===== config.mk =====
export PLATFORM = ihp-sg13g2
export DESIGN_NAME = regfile_mp
export DESIGN_NICKNAME = d
export VERILOG_FILES = /design/src/rtl/regfile_pkg.sv /design/src/rtl/regfile_clear_seq.sv /design/src/rtl/regfile_mp.sv
export SDC_FILE = /design/constraint.sdc
export NUM_CORES = 1
export LEC_CHECK = 0
export BUFFER_PORTS_ARGS = -buffer_cell sg13g2_buf_2
export CORE_AREA = 20 20 212 177
export DETAILED_ROUTE_END_ITERATION = 10
export DIE_AREA = 0 0 232 197
export GPL_TIMING_DRIVEN = 0
export PLACE_DENSITY = 0.82
export SYNTH_ARGS = -nofsm -noshare
export SYNTH_HDL_FRONTEND = slang
export SYNTH_SLANG_ARGS = --single-unit

===== constraint.sdc =====
create_clock -name Clock -period 2 [get_ports Clock]
set_clock_uncertainty 0.05 [all_clocks]
set_input_delay 0.4 -clock Clock [delete_from_list [all_inputs] [get_ports Clock]]
set_output_delay 0.4 -clock Clock [all_outputs]
set_load 0.03 [all_outputs]

===== src/rtl/regfile_pkg.sv =====
// Shared types and defaults for the multi-port register file and its clear sequencer.
package regfile_pkg;

  localparam int RF_WIDTH    = 16;
  localparam int RF_DEPTH    = 8;
  localparam int RF_NREAD    = 2;
  localparam int RF_ZERO_REG = 1;
  localparam int RF_BYPASS   = 1;

  typedef enum logic {RF_IDLE, RF_CLEAR} rf_state_e;

  function automatic int rf_aw(input int depth);
    return (depth < 2) ? 1 : $clog2(depth);
  endfunction

endpackage


===== src/rtl/regfile_clear_seq.sv =====
// Clear sequencer: walks idx 0..DEPTH-1 zeroing one entry per cycle and
// tells the array when ordinary writes may commit.
module regfile_clear_seq
  import regfile_pkg::*;
#(
  parameter int DEPTH = RF_DEPTH,
  parameter int AW    = rf_aw(DEPTH)
) (
  input  logic          Clock,
  input  logic          ResetN,
  input  logic          Clear,
  output logic          Busy,
  output logic          ClrEn,
  output logic          WrOk,
  output logic [AW-1:0] ClrIdx
);

  rf_state_e     state, state_nxt;
  logic [AW-1:0] idx, idx_nxt;

  always_ff @(posedge Clock or negedge ResetN) begin
    if (!ResetN) begin
      state <= RF_IDLE;
      idx   <= '0;
    end else begin
      state <= state_nxt;
      idx   <= idx_nxt;
    end
  end

  always_comb begin
    state_nxt = state;
    idx_nxt   = idx;
    Busy      = 1'b0;
    ClrEn     = 1'b0;
    WrOk      = 1'b0;
    case (state)
      RF_IDLE: begin
        // the cycle that accepts Clear drops its writes
        WrOk = !Clear;
        if (Clear) begin
          state_nxt = RF_CLEAR;
          idx_nxt   = '0;
        end
      end
      RF_CLEAR: begin
        Busy  = 1'b1;
        ClrEn = 1'b1;
        if (idx == AW'(DEPTH - 1)) begin
          state_nxt = RF_IDLE;
          idx_nxt   = '0;
        end else begin
          idx_nxt = idx + AW'(1);
        end
      end
      default: state_nxt = RF_IDLE;
    endcase
  end

  assign ClrIdx = idx;

endmodule


===== src/rtl/regfile_mp.sv =====
// Multi-port register file: NREAD combinational reads, two prioritised write
// ports, optional write bypass and zero register, sequenced clear.
module regfile_mp
  import regfile_pkg::*;
#(
  parameter int WIDTH    = RF_WIDTH,
  parameter int DEPTH    = RF_DEPTH,
  parameter int NREAD    = RF_NREAD,
  parameter int ZERO_REG = RF_ZERO_REG,
  parameter int BYPASS   = RF_BYPASS,
  localparam int AW      = rf_aw(DEPTH)
) (
  input  logic                   Clock,
  input  logic                   ResetN,
  input  logic [NREAD*AW-1:0]    RdAddr,
  output logic [NREAD*WIDTH-1:0] RdData,
  input  logic                   WrEnA,
  input  logic [AW-1:0]          WrAddrA,
  input  logic [WIDTH-1:0]       WrDataA,
  input  logic                   WrEnB,
  input  logic [AW-1:0]          WrAddrB,
  input  logic [WIDTH-1:0]       WrDataB,
  input  logic                   Clear,
  output logic                   Busy
);

  logic [DEPTH-1:0][WIDTH-1:0] regs;
  logic                        clr_en, wr_ok;
  logic [AW-1:0]               clr_idx;
  logic                        we_a, we_b;

  regfile_clear_seq #(.DEPTH(DEPTH), .AW(AW)) u_clr (
    .Clock  (Clock),
    .ResetN (ResetN),
    .Clear  (Clear),
    .Busy   (Busy),
    .ClrEn  (clr_en),
    .WrOk   (wr_ok),
    .ClrIdx (clr_idx)
  );

  // effective enables: only in IDLE, never to a hard-wired r0, B loses a tie
  assign we_a = wr_ok && WrEnA && !(ZERO_REG != 0 && WrAddrA == '0);
  assign we_b = wr_ok && WrEnB && !(ZERO_REG != 0 && WrAddrB == '0)
                && !(WrEnA && WrAddrA == WrAddrB);

  always_ff @(posedge Clock or negedge ResetN) begin
    if (!ResetN) begin
      regs <= '0;
    end else begin
      for (int i = 0; i < DEPTH; i++) begin
        if (clr_en && clr_idx == AW'(i))
          regs[i] <= '0;
        else if (we_a && WrAddrA == AW'(i))
          regs[i] <= WrDataA;
        else if (we_b && WrAddrB == AW'(i))
          regs[i] <= WrDataB;
      end
    end
  end

  for (genvar k = 0; k < NREAD; k++) begin : g_rd
    logic [AW-1:0]    addr;
    logic [WIDTH-1:0] data;

    assign addr = RdAddr[k*AW +: AW];

    always_comb begin
      data = regs[addr];
      if (BYPASS != 0) begin
        if (we_a && WrAddrA == addr)
          data = WrDataA;
        else if (we_b && WrAddrB == addr)
          data = WrDataB;
      end
      if (ZERO_REG != 0 && addr == '0)
        data = '0;
    end

    assign RdData[k*WIDTH +: WIDTH] = data;
  end

endmodule


==> results of run 1 <==
## area by class of cell
cell class | instances | area, sq um | share of cell area [%]
multi-input combinational | 765 | 9977 | 45.40
sequential | 132 | 6468 | 29.43
timing repair buffer | 193 | 2301 | 10.47
buffer | 134 | 1584 | 7.208
clock buffer | 49 | 1504 | 6.844
inverter | 22 | 119.8 | 0.5449
clock inverter | 4 | 21.77 | 0.09908
## power groups by stage
stage               registers (W)  logic (W)  clock network [W]
CTS                       0.00518    0.00314            0.00339
floorplan                 0.00501    0.00212                  0
detailed placement        0.00520    0.00294                  0
global placement          0.00518    0.00273                  0
finish                    0.00524    0.00324            0.00343
global route              0.00528    0.00339            0.00352
## synthesized netlist by cell type (2+ instances only)
cell	instances	area share, %
mux2_1	96	9.7
buf_2	37	1.9
buf_1	69	2.8
buf_4	7	0.56
nand4_1	2	0.12
mux4_1	64	14
nand2b_1	6	0.30
nor2b_1	59	3.0
or2_1	3	0.15
a221oi_1	61	4.9
a21oi_1	36	1.8
nor3_1	85	4.3
xor2_1	11	0.89
o21ai_1	23	1.2
nor4_1	4	0.24
dfrbpq_1	132	36
and2_1	33	1.7
inv_1	22	0.66
nor2_2	3	0.18
nand2_1	28	1.1
a21oi_2	16	1.3
nor2_1	197	7.9
nand3_1	6	0.30
a21o_1	21	1.5
buf_8	23	3.0
nor4_2	2	0.24
xnor2_1	2	0.16
nor3_2	2	0.18
## registers in the layout, summed over array words and instances, names as in the netlist
name	cells
u_clr.ClrIdx	3
regs	128
u_clr.state	1
## worst max-delay path, stage by stage
cell and delay [ns]:
buf_8 0.07, nor2b_1 0.08, buf_2 0.09, buf_8 0.08, o21ai_1 0.09, a21o_1 0.14, nand3_1 0.13, buf_8 0.12
buf_16 0.07, buf_16 0.08, buf_1 0.07, mux2_1 0.13, o21ai_1 0.11, buf_2 0.14
## cells by family after synthesis
group                     after synthesis  synth area share, %
and+or+nand+nor                       434                20.00
xor gates and xnor gates               13                1.047
buffers and inverters                 159                9.129
DFF                                   132                35.87
muxes                                 161                23.30
AOI/OAI and AO/OA                     157                10.65
## routing by layer
metal	part of all wire [%]	global-route usage, %	vias to the layer above
Metal1	-	-	4428
Metal2	39	37.00	4935
Metal3	45	27.13	1114
Metal4	14	3.272	116
Metal5	1.8	0.4359	-
## how the worst max path moves through the flow
stage                startpoint           to  slack, ns  depth (start not counted)
floorplan            WrAddrA[0]   RdData[10]       0.03                         10
global placement         ResetN  u_clr.state      -0.40                          1
detailed placement    RdAddr[5]   RdData[21]      -0.87                         12
CTS                 u_clr.state    RdData[6]      -0.34                         12
global route          RdAddr[2]   RdData[12]      -0.33                         10
finish               WrAddrA[1]    RdData[9]      -0.26                         14
## what timing repair did
item / in CTS / in global routing
gates cloned: 0 / 0
endpoints found under the setup margin: 56 / 69
setup buffers: 22 / 15
pin swaps: 30 / 32
resized for setup: 114 / 38
## metrics by stage
stage	power, W	cells	util, %	setup TNS, ns	setup slack [ns]
after floorplan	0.007130	1056	-	0	0.03386
after global placement	0.007910	1095	63.51	-52.35	-0.4006
after detailed placement	0.008135	1213	66.47	-29.81	-0.8674
after CTS	0.01170	1287	74.81	-8.196	-0.3372
after global routing	0.01219	1299	75.89	-8.563	-0.3282
final	0.01190	1299	75.89	-6.625	-0.2632
==> metrics.csv, run 1 <==
stage;metric;value;unit
sta;final period utilization;113.2;%
setup_path;CP Capture Type;output pin;
power;sequential power share;44.0;%
synth;register area share after synthesis;35.87;%
placed_design;gpl congestion;0.5348;
worst_hold_path;Hold Path Class;primary input to register;
routing;Routed Antenna Nets;0;
synth;top_reg_cell synth;dfrbpq_1;
sta;RSZ-0062 raised after global routing;true;
setup_path;WP data arrival;1.81;ns
floorplan;# rows;40;
setup_path;worst r2r path cells;12;
clock_network;hold_buf cts;0;
sta;worst setup margin;-0.2632;ns
worst_hold_path;Hold Path Sink;regs[122];
status;status;finished, violations left;
worst_hold_path;HP Start;WrDataA[10];
clock_network;CTS tree;done;
job;Max Cap Viol;0;
clock_network;Worst-Skew Late Latency;0.38;ns
floorplan;I/O Pins;82;
layout;fillers;1136;
floorplan;chip height;197;microns
routing;via count;10593;
global_route;first-pass GRT wire length;82930;microns
clock_network;H-tree lvl count;5;
synth;syn_nets;1105;
routing;initial DRC count;1325;
layout;share of layout cells above drive strength 1;18.32;%
sta;Tmin final;2.263;ns
global_route;largest net degree at the start of global routing;17;
setup_path;WS Path Type;primary input to output pin;
layout;fin nets;1346;
routing;vias per cell;8.155;
clock_network;CTS clk-pin slew, worst paths;0.02;ns
setup_path;reg2reg setup slack;0.04;ns
setup_path;largest fanout on the critical path;8;
floorplan;Initial Utilization;62.25;%
clock_network;TritonCTS Buffers;49;
setup_path;Critical Path RT;1.55;ns
status;failing checks;max-fanout violations, negative setup slack;
layout;most frequent cells in the layout;nor2_1, buf_1, dfrbpq_1, mux2_1;
setup_path;reg2reg end;regs[61];
power;Internal Power;0.008722;W
sta;slew at the pin with the worst max-slew slack;0.5614;ns
synth;Avg Inst Size Synth;17.07;sq um
power;switching share of total power;26.70;%
routing;routed length on Metal2;23270;microns
sta;Relative slew margins;77.61;%
floorplan;TAP cells;0;
global_route;antenna violations before repair;0;
floorplan;core area;0.02896;sq mm
placed_design;I/O Buffers;39;
synth;post-synthesis cell area;0.01803;sq mm
sta;final hold vios;0;
placed_design;hpwl dp;43020;microns
routing;Metal4 Routed Length;8362;microns
setup_path;worst r2r src;u_clr.state;
synth;Yosys cell types;34;
sta;Slew Limit Fails;0;
clock_network;CTS root buf;buf_8;
synth;Post-Syn Instances;1056;
routing;DRT Pass-1 Iters;5;
power;Lkg Pwr;633.1;nW
floorplan;die footprint;0.04570;sq mm
global_route;GRT Overall Usage;16.61;%
sta;max-fanout violation count;1;
synth;Seq cells post-synth;132;
global_route;global route total overflow;0;
power;PwrDens;541.5;mW/mm^2
power;clock power share;28.8;%
power;Gate power share;27.2;%
synth;yosys warns;1;
setup_path;CP Launch Type;primary input;
routing;Routed WL per cell;45.68;microns
routing;WL final;59330;microns
layout;ANT cells;0;
sta;fmax;0.4419;GHz
clock_network;clk sinks;132;
power;maximum VDD drop;7.195;mV
floorplan;Die W;232;microns
sta;WHS;0.1719;ns
global_route;vias in the first global route;9885;
placed_design;Placed Area;0.01925;sq mm
worst_hold_path;worst hold stages;3;
routing;drt drc;0;
routing;Metal3 WL;26610;microns
sta;# setup viols final;32;
clock_network;Clock Path Buffers;3;
layout;fin area;0.02198;sq mm
layout;Layout area overhead;21.91;%
layout;commonest non-fill, non-tap cell in the layout;nor2_1;
power;Switch Pwr;0.003177;W
No activity file was read; power rests on OpenSTA's default activity.
==> inputs of run 2 (changes only) <==
--- a/config.mk
+++ b/config.mk
@@ -6,9 +6,9 @@
 export NUM_CORES = 1
 export LEC_CHECK = 0
 export BUFFER_PORTS_ARGS = -buffer_cell sg13g2_buf_2
-export CORE_AREA = 20 20 212 177
+export CORE_AREA = 20 20 150 250
 export DETAILED_ROUTE_END_ITERATION = 10
-export DIE_AREA = 0 0 232 197
+export DIE_AREA = 0 0 170 270
 export GPL_TIMING_DRIVEN = 0
 export PLACE_DENSITY = 0.82
 export SYNTH_ARGS = -nofsm -noshare
==> metrics.csv, run 2 (synthesis gave the netlist of run 1 again) <==
stage;metric;value;unit
status;status;finished, violations left;
status;failing checks;max-fanout violations, negative setup slack;
job;Max Cap Viol;0;
sta;Relative slew margins;71.64;%
global_route;GRT Overall Usage;18.02;%
sta;final period utilization;114.5;%
power;sequential power share;43.5;%
routing;via count;11262;
power;Gate power share;27.7;%
setup_path;Worst path max stage delay;0.22;ns
sta;worst setup margin;-0.2893;ns
clock_network;Clock Path Buffers;3;
sta;RSZ-0062 raised after global routing;true;
sta;# setup viols final;33;
setup_path;Slowest-stage cell, CP;buf_1;
power;PwrDens;546.3;mW/mm^2
clock_network;Worst-Skew Late Latency;0.37;ns
floorplan;chip height;270;microns
layout;Largest register FFs;128;
power;Switch Pwr;0.003360;W
placed_design;gpl congestion;0.5251;
placed_design;hpwl dp;44400;microns
layout;Layout area overhead;22.58;%
placed_design;post-place setup slack;-1.040;ns
floorplan;Die W;170;microns
setup_path;WP data arrival;1.84;ns
sta;Slew Limit Fails;0;
clock_network;H-tree lvl count;5;
layout;fillers;1114;
routing;Routed WL per cell;49.66;microns
routing;Routed Antenna Nets;0;
placed_design;I/O Buffers;39;
worst_hold_path;Hold Path Class;primary input to register;
floorplan;die footprint;0.04590;sq mm
setup_path;critical path, cell by cell;buf_1, xnor2_1, nand3_1, a21o_1, nor2_2, buf_2, buf_8, buf_8, nand2_1, o21ai_1, buf_2;
placed_design;Placed Area;0.01923;sq mm
clock_network;clk sinks;132;
setup_path;Critical Path RT;1.55;ns
layout;share of layout cells above drive strength 1;18.90;%
floorplan;I/O Pins;82;
sta;final hold vios;0;
clock_network;CTS root buf;buf_8;
routing;vias per cell;8.617;
floorplan;# rows;60;
clock_network;TritonCTS Buffers;49;
setup_path;CP bufs+invs;5;
layout;Biggest register;regs;
layout;fin nets;1354;
setup_path;CP Capture Type;output pin;
routing;DRT Pass-1 Iters;7;
routing;drt drc;0;
layout;most frequent cells in the layout;nor2_1, buf_1, dfrbpq_1, buf_8, mux2_1;
layout;commonest non-fill, non-tap cell in the layout;nor2_1;
sta;fmax;0.4368;GHz
routing;initial DRC count;1582;
global_route;antenna violations before repair;0;
global_route;largest net degree at the start of global routing;17;
global_route;global route total overflow;0;
power;maximum VDD drop;6.750;mV
sta;slew at the pin with the worst max-slew slack;0.7112;ns
setup_path;CP Launch Type;primary input;
global_route;vias in the first global route;9966;
routing;WL final;64900;microns
layout;ANT cells;0;
clock_network;CTS clk-pin slew, worst paths;0.02;ns
power;Lkg Pwr;664.7;nW
setup_path;delay-heaviest family, CP;buffers and inverters;
floorplan;core area;0.02939;sq mm
layout;fin area;0.02210;sq mm
power;switching share of total power;27.84;%
power;Internal Power;0.008711;W
sta;Tmin final;2.289;ns
sta;max-fanout violation count;1;
power;clock power share;28.8;%
clock_network;CTS tree;done;
floorplan;Initial Utilization;61.33;%
floorplan;TAP cells;0;
setup_path;WS Path Type;primary input to output pin;
global_route;first-pass GRT wire length;86260;microns
setup_path;largest fanout on the critical path;8;
[run 2: final timing paths]
path	startpoint	to	slack [ns]	cells past startpoint
min in group asynchronous	ResetN	regs[69]	0.53	3
setup reg to reg	u_clr.state	regs[31]	-0.02	10
max in group asynchronous	ResetN	regs[32]	0.58	5
hold reg to reg	regs[1]	regs[1]	0.24	1
setup / recovery	RdAddr[1]	RdData[6]	-0.29	11
hold / removal	WrDataA[1]	regs[49]	0.17	3
[run 2: power groups by stage]
stage               combinational, W  sequential, W  clock [W]
CTS                          0.00318        0.00519    0.00339
detailed placement           0.00297        0.00521          0
finish                       0.00335        0.00525    0.00348
global route                 0.00348        0.00528    0.00355
floorplan                    0.00212        0.00501          0
global placement             0.00275        0.00519          0
[run 2: stage by stage]
stage               utilization [%]  instances  hold WS [ns]  TNS [ns]  total power, W
floorplan                         -       1056        0.2143         0        0.007130
global placement              62.57       1095        0.2249    -50.80        0.007937
detailed placement            65.41       1210        0.2313    -34.87        0.008176
CTS                           74.12       1299        0.1568    -6.279         0.01176
global route                  75.17       1307        0.1532    -7.958         0.01231
finish                        75.17       1307        0.1748    -6.265         0.01207
[run 2: repair_timing]
action | 4_1_cts | 5_1_grt
hold buffers | 0 | 0
gates resized for setup | 129 | 34
endpoints found under the hold margin | 0 | 0
endpoints found under the setup margin | 70 | 100
setup buffers | 37 | 16
pin swaps | 30 | 22
[run 2: cell type report]
type                            count  area [sq um]  area share, %
Multi-Input combinational cell    765          9996          45.24
Sequential cell                   132          6468          29.27
Timing Repair Buffer              201          2359          10.67
Buffer                            134          1628          7.366
Clock buffer                       49          1504          6.807
Inverter                           22         119.8         0.5420
Clock inverter                      4         21.77        0.09854
[run 2: worst register-to-register path, stage by stage, from the launching register on]
cell and delay [ns]:
dfrbpq_2 0.19, nor2_2 0.09, buf_8 0.09, buf_1 0.14, nand3_1 0.16, nor4_2 0.19, buf_8 0.13, buf_8 0.09
buf_1 0.32, a21oi_2 0.15, a221oi_1 0.24
[run 2: layer usage]
metal,vias to the layer above,wire length [microns],share of wire [%],global-route usage [%]
Metal2,5165,25470,39,43.43
Metal4,149,17230,27,11.84
Metal5,-,773,1.2,0.1245
Metal3,1510,21430,33,20.76
Metal1,4438,-,-,-
==> inputs of run 3 (changes only) <==
--- a/config.mk
+++ b/config.mk
@@ -11,6 +11,7 @@
 export DIE_AREA = 0 0 170 270
 export GPL_TIMING_DRIVEN = 0
 export PLACE_DENSITY = 0.82
+export SETUP_SLACK_MARGIN = 0.3
 export SYNTH_ARGS = -nofsm -noshare
 export SYNTH_HDL_FRONTEND = slang
 export SYNTH_SLANG_ARGS = --single-unit
==> metrics.csv, run 3 (synthesis gave the netlist of run 1 again) <==
stage;metric;value;unit
worst_hold_path;HP Start;WrDataA[10];
sta;Final TNS setup;-11.55;ns
layout;share of layout cells above drive strength 1;29.36;%
routing;drt drc;0;
clock_network;CTS clk-pin slew, worst paths;0.02;ns
layout;Layout area overhead;29.37;%
floorplan;# rows;60;
setup_path;worst r2r src;u_clr.state;
setup_path;Critical Path RT;1.55;ns
global_route;global route total overflow;0;
routing;WL final;73430;microns
power;Internal Power;0.008853;W
clock_network;TritonCTS Buffers;49;
layout;fin area;0.02332;sq mm
floorplan;Initial Utilization;61.33;%
layout;Biggest register;regs;
clock_network;clk sinks;132;
sta;fmax;0.4109;GHz
sta;slew at the pin with the worst max-slew slack;0.3600;ns
power;Lkg Pwr;625.8;nW
job;Max Cap Viol;0;
routing;via count;11986;
sta;# setup viols final;35;
worst_hold_path;Hold Path Class;primary input to register;
floorplan;die footprint;0.04590;sq mm
power;PwrDens;537.6;mW/mm^2
sta;final hold vios;0;
power;total power;0.01254;W
worst_hold_path;Hold Path Sink;regs[122];
clock_network;Clock Path Buffers;3;
setup_path;worst r2r path cells;20;
global_route;largest net degree at the start of global routing;17;
floorplan;Die W;170;microns
clock_network;H-tree lvl count;5;
power;Gate power share;29.6;%
sta;Relative slew margins;85.64;%
placed_design;Placed Area;0.01942;sq mm
clock_network;CTS root buf;buf_8;
layout;ANT cells;0;
setup_path;WS Path Type;primary input to output pin;
setup_path;CP Capture Type;output pin;
placed_design;hpwl dp;44980;microns
routing;vias per cell;9.046;
placed_design;I/O Buffers;39;
layout;most frequent cells in the layout;nor2_1, buf_1, dfrbpq_1, buf_8, mux2_1;
routing;Routed WL per cell;55.42;microns
power;Switch Pwr;0.003684;W
layout;Largest register FFs;128;
sta;worst setup margin;-0.4337;ns
routing;Routed Antenna Nets;0;
floorplan;I/O Pins;82;
power;sequential power share;42.5;%
floorplan;core area;0.02939;sq mm
layout;fin nets;1372;
clock_network;Worst-Skew Late Latency;0.38;ns
global_route;GRT Overall Usage;19.19;%
sta;max-fanout violation count;1;
status;failing checks;max-fanout violations, negative setup slack;
routing;DRT Pass-1 Iters;8;
floorplan;TAP cells;0;
global_route;vias in the first global route;10510;
sta;final period utilization;121.7;%
layout;Finished Layout Cells;1325;
sta;RSZ-0062 raised after global routing;true;
placed_design;post-place setup slack;-1.029;ns
setup_path;largest fanout on the critical path;8;
setup_path;reg2reg end;regs[70];
sta;Tmin final;2.434;ns
layout;commonest non-fill, non-tap cell in the layout;nor2_1;
power;switching share of total power;29.38;%
global_route;first-pass GRT wire length;91990;microns
status;status;finished, violations left;
placed_design;gpl congestion;0.5222;
worst_hold_path;worst hold stages;3;
sta;Slew Limit Fails;0;
placed_design;placed cells;1212;
global_route;antenna violations before repair;0;
routing;initial DRC count;1932;
clock_network;CTS tree;done;
setup_path;reg2reg setup slack;-0.03;ns
power;maximum VDD drop;6.248;mV
floorplan;chip height;270;microns
setup_path;WP data arrival;1.98;ns
setup_path;CP Launch Type;primary input;
power;clock power share;27.9;%
## run 3: routing by layer
layer	vias to the layer above	part of all wire, %	routed length, microns	track usage, %
Metal1	4475	-	-	-
Metal2	5563	39	28290	45.71
Metal3	1715	32	23730	21.87
Metal4	233	28	20240	13.47
Metal5	-	1.6	1163	0.1089
## run 3: timing repair
item | CTS | global route
setup buffers | 44 | 16
hold buffers | 0 | 0
setup endpoints to repair | 122 | 146
pin swaps | 45 | 53
gates resized for setup | 221 | 97
## run 3: worst max path at each step
stage | from | end | slack, ns
floorplan | WrAddrA[1] | RdData[10] | 0.04
global placement | RdAddr[5] | RdData[27] | -0.38
detailed placement | RdAddr[5] | RdData[29] | -1.03
CTS | u_clr.state | RdData[29] | -0.27
global route | u_clr.state | RdData[6] | -0.46
finish | RdAddr[5] | RdData[31] | -0.43
## run 3: area by class of cell
cell class / instances / area (sq um)
clock buffer: 49 / 1504
fill: 992 / 6073
inverter: 22 / 121.6
multi-input combinational: 765 / 10370
buffer: 137 / 1874
clock inverter: 4 / 21.77
sequential: 132 / 6468
timing repair buffer: 216 / 2963
## run 3: critical path, cell delays in order
cell and delay (ns):
buf_2 0.07, buf_1 0.21, buf_4 0.24, xor2_1 0.19, nor4_2 0.08, buf_2 0.10
buf_8 0.09, nor2_2 0.15, buf_4 0.19, a21o_2 0.14, buf_2 0.12
## run 3: stage by stage
step                hold WS [ns]  utilization [%]
floorplan                 0.2143                -
global placement          0.2270            63.19
global route              0.1650            79.34
finish                    0.1791            79.34
CTS                       0.1605            76.99
detailed placement        0.2308            66.08
## run 3: power by group through the flow
stage,Clock [W],Combinational (W),Sequential [W]
floorplan,0,0.00214,0.00501
global placement,0,0.00276,0.00519
detailed placement,0,0.00300,0.00521
CTS,0.00338,0.00331,0.00521
global route,0.00356,0.00380,0.00533
finish,0.00349,0.00371,0.00533
